$ cat src/rtl/lvds_tx_pkg.sv
// Shared types and sizing helpers for the LVDS serial transmitter.
package lvds_tx_pkg;

  typedef enum logic {
    IDLE  = 1'b0,
    SHIFT = 1'b1
  } tx_state_e;

  // Bit-counter width; a 2-bit word still needs one counter bit.
  function automatic int cnt_w(input int dw);
    return (dw <= 2) ? 1 : $clog2(dw);
  endfunction

endpackage

$ cat src/rtl/cmos_to_lvds.sv
// Single-ended to differential output buffer, one pair per bus bit (p = in, n = ~in).
module cmos_to_lvds #(
  parameter int    BUS_WIDTH  = 1,
  parameter string IOSTANDARD = "DEFAULT"
) (
  input  logic [BUS_WIDTH-1:0] din_i,
  output logic [BUS_WIDTH-1:0] dout_p_o,
  output logic [BUS_WIDTH-1:0] dout_n_o
);

  // The behavioural pair model only stands in for the default pad standard.
  if (IOSTANDARD != "DEFAULT") begin : g_bad_std
    $error("cmos_to_lvds: unsupported IOSTANDARD");
  end

  for (genvar b = 0; b < BUS_WIDTH; b++) begin : g_pair
    assign dout_p_o[b] = din_i[b];
    assign dout_n_o[b] = ~din_i[b];
  end

endmodule

$ cat src/rtl/lvds_serial_tx.sv
// LVDS transmit serializer: valid/ready word intake, one bit per clock on the data
// pair, frame pair high on the first bit of each word; back-to-back words run gapless.
module lvds_serial_tx
  import lvds_tx_pkg::*;
#(
  parameter int   DATA_WIDTH = 8,
  parameter bit   MSB_FIRST  = 1'b1,
  parameter logic IDLE_BIT   = 1'b0
) (
  input  logic                  clock,
  input  logic                  reset_n,
  input  logic [DATA_WIDTH-1:0] tx_data,
  input  logic                  tx_valid,
  output logic                  tx_ready,
  output logic                  busy,
  output logic                  data_s,
  output logic                  frame_s,
  output logic                  data_p,
  output logic                  data_n,
  output logic                  frame_p,
  output logic                  frame_n
);

  if (DATA_WIDTH < 2 || DATA_WIDTH > 32) begin : g_bad_width
    $error("lvds_serial_tx: DATA_WIDTH must be 2..32");
  end

  localparam int          CW   = cnt_w(DATA_WIDTH);
  localparam logic [CW-1:0] LAST = CW'(DATA_WIDTH - 1);

  tx_state_e             state_q, state_d;
  logic [CW-1:0]         cnt_q, cnt_d;
  logic [DATA_WIDTH-1:0] sh_q, sh_d;
  logic                  last_bit, accept;

  assign last_bit = (state_q == SHIFT) && (cnt_q == LAST);
  assign tx_ready = (state_q == IDLE) || last_bit;
  assign accept   = tx_valid && tx_ready;

  always_comb begin
    state_d = state_q;
    cnt_d   = cnt_q;
    sh_d    = sh_q;
    if (accept) begin
      state_d = SHIFT;
      cnt_d   = '0;
      sh_d    = tx_data;
    end else if (state_q == SHIFT) begin
      if (last_bit) begin
        state_d = IDLE;
        cnt_d   = '0;
      end else begin
        cnt_d = cnt_q + CW'(1);
      end
      // The bit on the lane is always at the outgoing end of the shift register.
      sh_d = MSB_FIRST ? {sh_q[DATA_WIDTH-2:0], 1'b0} : {1'b0, sh_q[DATA_WIDTH-1:1]};
    end
  end

  always_ff @(posedge clock or negedge reset_n) begin
    if (!reset_n) begin
      state_q <= IDLE;
      cnt_q   <= '0;
      sh_q    <= '0;
    end else begin
      state_q <= state_d;
      cnt_q   <= cnt_d;
      sh_q    <= sh_d;
    end
  end

  assign busy    = (state_q == SHIFT);
  assign data_s  = busy ? (MSB_FIRST ? sh_q[DATA_WIDTH-1] : sh_q[0]) : IDLE_BIT;
  assign frame_s = busy && (cnt_q == '0);

  logic [1:0] pad_p, pad_n;

  cmos_to_lvds #(
    .BUS_WIDTH (2),
    .IOSTANDARD("DEFAULT")
  ) u_obuf (
    .din_i   ({frame_s, data_s}),
    .dout_p_o(pad_p),
    .dout_n_o(pad_n)
  );

  assign data_p  = pad_p[0];
  assign data_n  = pad_n[0];
  assign frame_p = pad_p[1];
  assign frame_n = pad_n[1];

endmodule

$ cat config.mk
export PLATFORM = asap7
export DESIGN_NAME = lvds_serial_tx
export DESIGN_NICKNAME = d
export VERILOG_FILES = /design/src/rtl/lvds_tx_pkg.sv /design/src/rtl/cmos_to_lvds.sv /design/src/rtl/lvds_serial_tx.sv
export SDC_FILE = /design/constraint.sdc
export NUM_CORES = 1
export LEC_CHECK = 0
export BUFFER_PORTS_ARGS = -buffer_cell BUFx4_ASAP7_75t_R
export CORE_MARGIN = 1.2
export CORE_UTILIZATION = 53
export CORNER = BC
export CTS_BUF_LIST = BUFx4_ASAP7_75t_R BUFx8_ASAP7_75t_R
export CTS_CLUSTER_SIZE = 30
export DETAILED_ROUTE_END_ITERATION = 7
export PLACE_DENSITY = 0.82
export SYNTH_ARGS = -nofsm -noshare
export SYNTH_HDL_FRONTEND = slang
export SYNTH_HIERARCHICAL = 1
export SYNTH_MINIMUM_KEEP_SIZE = 0
export SYNTH_SLANG_ARGS = --single-unit
$ cat constraint.sdc
# times in ps, capacitances in fF
create_clock -name clock -period 200 [get_ports clock]
set_clock_uncertainty 10 [all_clocks]
set_input_delay 10 -clock clock [delete_from_list [all_inputs] [get_ports clock]]
set_output_delay 10 -clock clock [all_outputs]
set_load 0.5 [all_outputs]
==> key figures, run 1 <==
Timing
  • Fmax: 5.38 GHz
  • Crit path time final: 186 ps
  • Setup TNS: 0 ps
  • Final period utilization: 92.9%
  • RSZ-0062 raised after global routing: false
  • Setup Viol. Count Final: 0
  • Worst Tran Pin Value: 49.5 ps
  • Final Hold Viols: 0
  • Rel. slew slack: 84.5%
  • Final slew viol count: 0
  • WHS: 3.78 ps

Yosys
  • Distinct cells, synth: 18
  • Syn Area/Cell: 0.157 um2
  • Simple-Gate Fraction of Synth Area: 13.4%
  • Post-Synthesis Cell Area: 8.92 um2
  • Post-synthesis sequential area ratio: 51.0%
  • Gate Count Post-Synth: 57
  • Post-synthesis xor/xnor area fraction: 0%
  • Synth Warn #: 33
  • Yosys reg bits: 12
  • Post-synthesis compound-gate area fraction: 21.9%
  • Main combinational cell family by area after synthesis: compound AO/OA/AOI/OAI gates
  • Post-synthesis share of cell area spent on full adders, half adders and majority gates: 0%

Critical path
  • R2R setup slack: 29 ps
  • Worst Reg2Reg Path Length in Cells: 4
  • FF-to-FF Start: cnt_q[0]$_DFFE_PN0P_
  • Critical path's largest stage delay: 49 ps
  • FF-to-FF End: sh_q[3]$_DFFE_PN0P_
  • Element type at the critical path start: flop
  • Critical Path RT: 180 ps
  • CP endpoint kind: output port
  • CP max-delay cell: DFFASRHQNx1
  • Max FO, Critical Path: 5
  • Crit Path Category: flop to output port
  • Crit-path cells: INVx1, AND4x2, INVx3, BUFx4
  • Worst endpoint data arrival time: 166 ps

Floorplanning
  • Initial core utilization: 58.3%
  • Rows: 14
  • Core area: 15.3 um2
  • Die X: 6.50 um
  • DIE AREA: 42.3 um2
  • Ports: 19
  • Die H: 6.50 um

Global routing
  • GRT Overall Usage: 6.92%
  • Global route overflow: 0
  • First-pass GRT wire length: 351 um
  • Largest net degree at the start of global routing: 13
  • Vias in the first global route: 776

Clocking
  • Clock sink total: 12
  • Number of buffers created by CTS: 3
  • Post-CTS setup buffers: 0
  • Clk slew on worst S/H paths: 13 ps
  • CTS tree: built
  • CTS root buffer: BUFx4
  • Worst-skew pair later-pin latency: 37 ps
  • H-tree levels: 1
  • CTS Buffer Depth: 2

Cells and area
  • Most frequent cells in the layout: BUFx2 (22), BUFx4 (21), DFFASRHQNx1 (12), TIEHIx1 (12), INVx1 (11)
  • Layout Cells excl Fill: 136
  • Antenna cells: 0
  • Fin nets: 120
  • Leading cell type in the layout, fill and taps excluded: BUFx2
  • Layout Area Growth over Synthesis: 53.3%
  • Fraction of layout cells with a size suffix above 1: 53.7%

Detailed routing
  • Routed wire per std cell: 1.60 um
  • ANT nets after route: 0
  • Via density: 5.67
  • DRC: 0
  • DRT Pass-1 Iters: 2
  • Vias: 771
  • Final WL: 218 um
  • Initial detailed-routing violation count: 14

Place
  • Port bufs: 18
  • Post-DP HPWL: 131 um
  • Placed cells: 110
  • GPL Wtd Cong: 0.501

Power
  • VDD IR max: 11400 uV
  • Tot Pwr: 0.000473 W
  • Pwr dens: 34600 nW/um2
  • P_leak: 6.99 nW

Run
  • Max-capacitance violation count: 0

Status
  • Outcome: finished clean

Hold path
  • Hold WC Path Type: input port to async pin
routing by layer:
metal,vias to the layer above,track usage [%],wire length [um]
M1,282,-,-
M2,400,13.2,70
M3,73,14.3,110
M4,16,3.20,23
M5,0,3.18,13
M6,0,0,0
M7,-,0,0
metrics by stage:
step	instance area, um2	setup slack [ps]	utilization, %
floorplan	9.40	43.2	-
CTS	13.7	16.6	89.3
detailed placement	11.6	32.7	75.7
global route	13.7	12.2	89.3
global placement	11.6	33.9	75.7
finish	13.7	14.1	89.3
synth_stat cells:
cell,n,area (um2)
OAI21x1,3,0.350
AND2x4,1,0.146
NOR2x1,2,0.175
NOR2x2,1,0.146
AND2x2,1,0.0875
BUFx6f,2,0.292
INVx1,11,0.481
INVx3,2,0.146
AO222x2,7,1.22
TIEHIx1,1,0.0437
NAND2x1,4,0.350
BUFx4f,1,0.117
AND4x2,1,0.117
DFFASRHQNx1,12,4.55
AO21x1,3,0.262
AND3x1,2,0.175
AO32x1,1,0.117
BUFx2,2,0.146
state kept, by name, indices dropped and copies added, names as in the netlist:
register,flops
busy,1
sh_q,8
cnt_q,3
cells by family (layout without fill, tap and decap cells):
kind of cell	Yosys count	in the layout
flip-flops	12	12
AO/OA/AOI/OAI	14	14
AND/OR/NAND/NOR	12	12
buffers and inverters	18	58
other	1	12
worst max-delay path, delay by kind of cell (launching register included):
family        cells  cell delay (ps)
flops             1               49
buf+inv           3               45
simple gates      1               34
layout make-up:
cell class                 count  area, um2
clock buffer                   4      0.481
multi-input combinational     26       3.15
inverter                      13      0.627
tie                           12      0.525
timing repair buffer          41       3.53
sequential                    12       4.55
fill                          52       1.63
tap                           28      0.816
what timing repair did:
action	CTS	global route
hold buffers	22	0
endpoints found under the setup margin	0	0
hold endpoints to repair	22	0
resized for setup	0	0
how the worst max path moves through the flow:
stage               slack, ps  cells past startpoint                 start                  end
floorplan                  43                      6  cnt_q[0]$_DFFE_PN0P_  sh_q[1]$_DFFE_PN0P_
global route               12                      4        busy$_DFF_PN0_              frame_n
detailed placement         33                      4  cnt_q[0]$_DFFE_PN0P_  sh_q[4]$_DFFE_PN0P_
CTS                        17                      3  cnt_q[0]$_DFFE_PN0P_             tx_ready
global placement           34                      4  cnt_q[0]$_DFFE_PN0P_  sh_q[6]$_DFFE_PN0P_
finish                     14                      4        busy$_DFF_PN0_              frame_n
where the power goes:
group,switching [W],internal [W],total (W),leakage [nW]
clock,0.0000312,0.0000581,0.0000893,0.381
combinational,0.0000979,0.000126,0.000224,5.29
sequential,0.0000300,0.000130,0.000160,1.32
Power figures use the tool's default switching activity.
==> run 2, diff against run 1 <==
CORE_UTILIZATION = 48   (was 53)
PLACE_DENSITY = 0.78   (was 0.82)
clock period = 150 ps   (was 200 ps; I/O delays follow)
==> run 2 against run 1 <==
Clock-buffer cell count down 1. Worst setup slack worse by 33 ps. Total power up 60%. Largest power group unchanged. Sequential power up 24%. Utilization up 1.1 points. Wire length up 26%. Highest routed layer unchanged. Register-to-register slack worse by 37 ps. Largest cell class is now non-clock buffers. The flow now finishes with violations (negative setup slack). Via count up 15%. Critical path depth unchanged. Combinational power up 110%. Die area up 6.5%. Non-clock buffer count up 16.
==> key figures, run 2 (synthesized netlist as in run 1, its figures left out) <==
Global routing
  • First-pass GRT wire length: 410 um (+17%)
  • Vias in the first global route: 846 (+9.0%)
  • Largest net degree at the start of global routing: 13 (unchanged)
  • GRT Overall Usage: 7.71% (+0.79 points)
  • Global route overflow: 0 (unchanged)

Timing
  • Rel. slew slack: 87.6% (+3.1 points)
  • Crit path time final: 169 ps
  • Setup Viol. Count Final: 15 (+15)
  • Final period utilization: 113%
  • Setup TNS: -127 ps (-127 ps)
  • Worst Tran Pin Value: 39.6 ps (-9.85 ps)
  • Post-route worst setup slack: -19.0 ps (-33.1 ps)
  • Final Hold Viols: 0 (unchanged)
  • Fmax: 5.92 GHz
  • Final slew viol count: 0 (unchanged)
  • RSZ-0062 raised after global routing: true

Place
  • Post-DP HPWL: 136 um (+3.4%)
  • Port bufs: 18 (unchanged)
  • GPL Wtd Cong: 0.485 (-3.0%)
  • Placed cells: 116 (+5.5%)

Detailed routing
  • DR WL M3: 145 um (+32%)
  • Routed M2 length: 83 um (+19%)
  • Vias: 886 (+15%)
  • DRT Pass-1 Iters: 2 (unchanged)
  • Via density: 5.79 (+2.1%)
  • WL M4: 29 um (+26%)
  • ANT nets after route: 0 (unchanged)
  • Routed wire per std cell: 1.80 um (+12%)
  • Final WL: 275 um (+26%)
  • Initial detailed-routing violation count: 22 (+8)
  • DRC: 0 (unchanged)

Critical path
  • CP endpoint kind: output port
  • Worst endpoint data arrival time: 152 ps (-14 ps)
  • R2R setup slack: -8 ps (-37 ps)
  • Critical Path RT: 133 ps (-47 ps)
  • Max FO, Critical Path: 4 (-1)
  • Element type at the critical path start: flop
  • Crit Path Category: flop to output port

Status
  • Failing checks: negative setup slack
  • Outcome: complete, but fails checks

Cells and area
  • Layout Cells excl Fill: 153 (+13%)
  • Fin nets: 136 (+13%)
  • Antenna cells: 0 (unchanged)
  • Fraction of layout cells with a size suffix above 1: 62.6% (+8.9 points)
  • Layout Area Growth over Synthesis: 75.2%
  • Layout fillers: 56 (+7.7%)
  • Max reg flops: 8 (unchanged)
  • Most frequent cells in the layout: BUFx2 (21), BUFx3 (17), BUFx4 (13)
  • Top reg by flops: sh_q
  • Leading cell type in the layout, fill and taps excluded: BUFx2

Floorplanning
  • Die X: 6.71 um (+3.2%)
  • Die H: 6.71 um (+3.2%)
  • Core area: 17.3 um2 (+13%)
  • DIE AREA: 45.0 um2 (+6.5%)
  • Rows: 15 (+1)
  • Ports: 19 (unchanged)
  • Initial core utilization: 51.6% (-6.6 points)

Clocking
  • H-tree levels: 1 (unchanged)
  • Number of buffers created by CTS: 3 (unchanged)
  • Clk slew on worst S/H paths: 12 ps (about the same)
  • CTS root buffer: BUFx4
  • CTS Buffer Depth: 2 (unchanged)
  • Worst-skew pair later-pin latency: 36 ps (about the same)
  • Clock sink total: 12 (unchanged)
  • CTS tree: built

Run
  • Max-capacitance violation count: 0 (unchanged)

Hold path
  • Hold WC Path Type: input port to async pin

Power
  • VDD IR max: 15800 uV (+39%)
  • P_leak: 9.13 nW (+31%)
  • Pwr dens: 48600 nW/um2 (+40%)
==> run 2: cell types whose count changed in the layout (fill, tap and decap cells not counted), moves of 2 or more <==
cell | before | now
BUFx6f | 0 | 7
BUFx3 | 1 | 17
BUFx4 | 21 | 13
NOR2x2 | 1 | 3
BUFx4f | 0 | 2
NOR2x1 | 2 | 0
==> run 2: area by class of cell <==
type,instances,area [um2],share of cell area [%]
multi-input combinational,26,3.46,22.1
inverter,13,0.627,4.01
tap,30,0.875,5.60
timing repair buffer,57,5.29,33.9
sequential,12,4.55,29.1
tie,12,0.525,3.36
clock buffer,3,0.306,1.96
==> run 2: metrics by stage <==
step / area [um2] / total power (W) / hold slack [ps] / setup WS (ps) / utilization [%]
after global placement: 12.0 / 0.000520 / 7.01 / 0.689 / 69.5
after floorplan: 9.40 / 0.000436 / -19.4 / -6.76 / -
after CTS: 15.2 / 0.000709 / 2.05 / -18.3 / 87.8
after detailed placement: 12.0 / 0.000523 / 6.92 / -2.20 / 69.5
final: 15.6 / 0.000759 / 3.73 / -19.0 / 90.5
after global routing: 15.6 / 0.000782 / 4.74 / -21.0 / 90.5
==> run 2: critical path, stage by stage (launching register included) <==
cell	delay [ps]
DFFASRHQNx1	50
INVx1	14
AND4x2	33
INVx3	6
BUFx6f	11
==> run 2: final timing paths <==
path                                       end                  from  cells after the start
setup / recovery                       frame_n        busy$_DFF_PN0_                      4
hold / removal                  busy$_DFF_PN0_               reset_n                      4
setup reg to reg           sh_q[4]$_DFFE_PN0P_  cnt_q[1]$_DFFE_PN0P_                      5
hold reg to reg            sh_q[0]$_DFFE_PN0P_   sh_q[0]$_DFFE_PN0P_                      2
max in group asynchronous  sh_q[1]$_DFFE_PN0P_               reset_n                      4
min in group clock         sh_q[0]$_DFFE_PN0P_            tx_data[0]                      4
==> run 2: per-layer routing <==
layer | vias up | GRT usage (%) | share of wire [%]
M6 | 0 | 0 | 0
M7 | - | 0 | 0
M2 | 462 | 14.2 | 30
M1 | 313 | - | -
M4 | 18 | 2.04 | 11
M3 | 93 | 17.1 | 53
M5 | 0 | 4.19 | 5.8
==> run 2: where the power goes <==
part | internal, W | switching [W]
registers | 0.000173 | 0.0000263
logic | 0.000282 | 0.000194
clock network | 0.0000478 | 0.0000369
==> run 2: what timing repair did <==
item                                    4_1_cts  5_1_grt
setup buffers                                10        5
resized for setup                            17        4
pin swaps                                     4        3
hold buffers                                 21        0
hold endpoints to repair                     21        0
endpoints found under the setup margin       15       16
==> run 3, diff against run 2 <==
--- a/config.mk
+++ b/config.mk
@@ -8,10 +8,10 @@
 export BUFFER_PORTS_ARGS = -buffer_cell BUFx4_ASAP7_75t_R
 export CORE_MARGIN = 1.2
-export CORE_UTILIZATION = 48
+export CORE_UTILIZATION = 53
 export CORNER = BC
 export CTS_BUF_LIST = BUFx4_ASAP7_75t_R BUFx8_ASAP7_75t_R
 export CTS_CLUSTER_SIZE = 30
 export DETAILED_ROUTE_END_ITERATION = 7
-export PLACE_DENSITY = 0.78
+export PLACE_DENSITY = 0.82
 export SYNTH_ARGS = -nofsm -noshare
 export SYNTH_HDL_FRONTEND = slang
==> constraint.sdc (replaced) <==
# times in ps, capacitances in fF
create_clock -name clock -period 180 [get_ports clock]
set_clock_uncertainty 10 [all_clocks]
set_input_delay 27 -clock clock [delete_from_list [all_inputs] [get_ports clock]]
set_output_delay 27 -clock clock [all_outputs]
set_load 0.5 [all_outputs]
==> run 3 against run 2 <==
Global-route usage fell by 2.5 points. The flow still finishes with violations (negative setup slack). Sequential share of layout area up 6.1 points. Sequential cell count stayed put. Combinational power is 39% lower.
==> key figures, run 3 (synthesized netlist as in run 1, its figures left out) <==
Timing
  • Final period utilization: 102%
  • Post-route worst setup slack: -3.94 ps (+15.1 ps)
  • Crit path time final: 184 ps
  • Rel. slew slack: 87.4% (-0.17 points)
  • Final Hold Viols: 0 (unchanged)
  • Final slew viol count: 0 (unchanged)
  • Worst Tran Pin Value: 40.2 ps (+0.555 ps)
  • Setup Viol. Count Final: 3 (-12)
  • Fmax: 5.44 GHz
  • RSZ-0062 raised after global routing: true

Floorplanning
  • Die X: 6.50 um (-3.1%)
  • Core area: 15.3 um2 (-11%)
  • DIE AREA: 42.3 um2 (-6.1%)
  • Initial core utilization: 58.3% (+6.6 points)
  • Die H: 6.50 um (-3.1%)
  • Rows: 14 (-1)
  • Ports: 19 (unchanged)

Critical path
  • Buf/Inv on CP: 1 (-2)
  • Top cell family by delay on the critical path: flip-flops
  • Max FO, Critical Path: 4 (unchanged)
  • FF-to-FF Start: cnt_q[1]$_DFFE_PN0P_
  • CP max-delay cell: DFFASRHQNx1
  • Critical Path RT: 143 ps (+10 ps)
  • Crit-path cells: AND4x2, BUFx4
  • FF-to-FF End: sh_q[3]$_DFFE_PN0P_
  • Element type at the critical path start: flop
  • Worst path depth: 2 (-2)
  • Crit. Startpoint: cnt_q[1]$_DFFE_PN0P_
  • Critical Path End: frame_s
  • Worst endpoint data arrival time: 147 ps (-5 ps)
  • R2R setup slack: 8 ps (+15 ps)
  • Critical path's largest stage delay: 55 ps (+4 ps)
  • CP endpoint kind: output port
  • Worst Reg2Reg Path Length in Cells: 5 (unchanged)
  • Crit Path Category: flop to output port

Clocking
  • CTS tree: built
  • H-tree levels: 1 (unchanged)
  • Worst-skew pair later-pin latency: 35 ps (about the same)
  • CTS root buffer: BUFx4
  • Clk slew on worst S/H paths: 12 ps (about the same)
  • Number of buffers created by CTS: 3 (unchanged)
  • CTS Buffer Depth: 2 (unchanged)
  • Clock sink total: 12 (unchanged)

Status
  • Outcome: complete, but fails checks
  • Failing checks: negative setup slack

Detailed routing
  • Initial detailed-routing violation count: 2 (-91%)
  • Final WL: 176 um (-36%)
  • Routed wire per std cell: 1.42 um (-21%)
  • Via density: 5.45 (-5.9%)
  • DRT Pass-1 Iters: 3 (+1)
  • WL M4: 18 um (-38%)
  • Vias: 676 (-24%)
  • ANT nets after route: 0 (unchanged)
  • DRC: 0 (unchanged)
  • DR WL M3: 81 um (-44%)
  • Routed M2 length: 64 um (-23%)

Power
  • VDD IR max: 11900 uV (-25%)
  • Tot Pwr: 0.000532 W (-30%)
  • Pwr dens: 41200 nW/um2 (-15%)
  • P_leak: 6.89 nW (-24%)

Hold path
  • Hold WC Path Type: input port to flop

Global routing
  • GRT Overall Usage: 5.25% (-2.5 points)
  • Vias in the first global route: 665 (-21%)
  • Global route overflow: 0 (unchanged)
  • Largest net degree at the start of global routing: 13 (unchanged)
  • First-pass GRT wire length: 277 um (-32%)

Run
  • Max-capacitance violation count: 0 (unchanged)

Cells and area
  • Fraction of layout cells with a size suffix above 1: 50.0% (-13 points)
  • Top reg by flops: sh_q
  • Layout Area Growth over Synthesis: 44.8%
  • Register area: 4.55 um2 (unchanged)
  • Most frequent cells in the layout: BUFx4 (19), DFFASRHQNx1 (12), TIEHIx1 (12)
  • Fin nets: 109 (-20%)
  • Antenna cells: 0 (unchanged)
  • Layout fillers: 57 (+1.8%)
  • Leading cell type in the layout, fill and taps excluded: BUFx4
  • Multi-input logic area: 3.16 um2 (-8.4%)
  • Max reg flops: 8 (unchanged)

Place
  • Port bufs: 18 (unchanged)
  • Post-Place Setup Slack: 21.2 ps (+23.4 ps)
  • Post-DP HPWL: 127 um (-6.7%)
  • GPL Wtd Cong: 0.495 (+1.9%)
## run 3: cell count changes in the layout (fill, tap and decap cells not counted), sizes merged
cell / before / now
BUF: 60 / 33
## run 3: where the power goes
part           internal, W  total (W)  switching [W]
combinational     0.000170   0.000288       0.000118
sequential        0.000144   0.000173      0.0000292
clock            0.0000399  0.0000708      0.0000310
## run 3: layer usage
metal,track usage (%),share of wire (%),vias to the layer above
M5,3.28,6.8,0
M2,11.4,36,350
M7,0,0,-
M4,1.70,10,13
M6,0,0,0
M1,-,-,259
M3,9.58,46,54
## run 3: timing repair
action,in CTS,in global routing
pin swaps,2,0
gates resized for setup,5,0
setup buffers,2,6
hold buffers,2,0
setup endpoints to repair,4,7
hold endpoints to repair,12,0
## run 3: worst min path at each step
stage | startpoint | slack, ps | end | cells after the start
4_1_cts | tx_data[0] | 2 | sh_q[0]$_DFFE_PN0P_ | 2
5_1_grt | tx_data[0] | 2 | sh_q[0]$_DFFE_PN0P_ | 2
3_3_place_gp | reset_n | 27 | sh_q[0]$_DFFE_PN0P_ | 1
6_report | tx_data[0] | 2 | sh_q[0]$_DFFE_PN0P_ | 2
3_5_place_dp | reset_n | 27 | sh_q[0]$_DFFE_PN0P_ | 1
2_1_floorplan | reset_n | 0.1 | busy$_DFF_PN0_ | 0
## run 3: worst reg2reg max path, stage by stage (launching register included)
cell	delay, ps
DFFASRHQNx1	55
NOR2x2	14
BUFx3	16
AND3x1	19
NOR2x1	19
AO222x2	35
## run 3: through the flow
stage | instance area (um2) | utilization, % | std cells | hold slack (ps) | TNS [ps]
finish | 12.9 | 84.4 | 124 | 1.79 | -8.21
global route | 12.9 | 84.4 | 124 | 2.04 | -16.3
CTS | 12.4 | 81.0 | 118 | 2.00 | -7.62
detailed placement | 11.7 | 76.3 | 111 | 26.6 | 0
global placement | 11.7 | 76.3 | 111 | 26.6 | 0
floorplan | 9.40 | - | 68 | 0.0965 | 0
## run 3: cell type report
class | instances | share of cell area [%]
Sequential cell | 12 | 35.2
Timing Repair Buffer | 30 | 22.6
Inverter | 13 | 4.97
Tie cell | 12 | 4.06
Tap cell | 28 | 6.32
Clock buffer | 3 | 2.37
Multi-Input combinational cell | 26 | 24.5
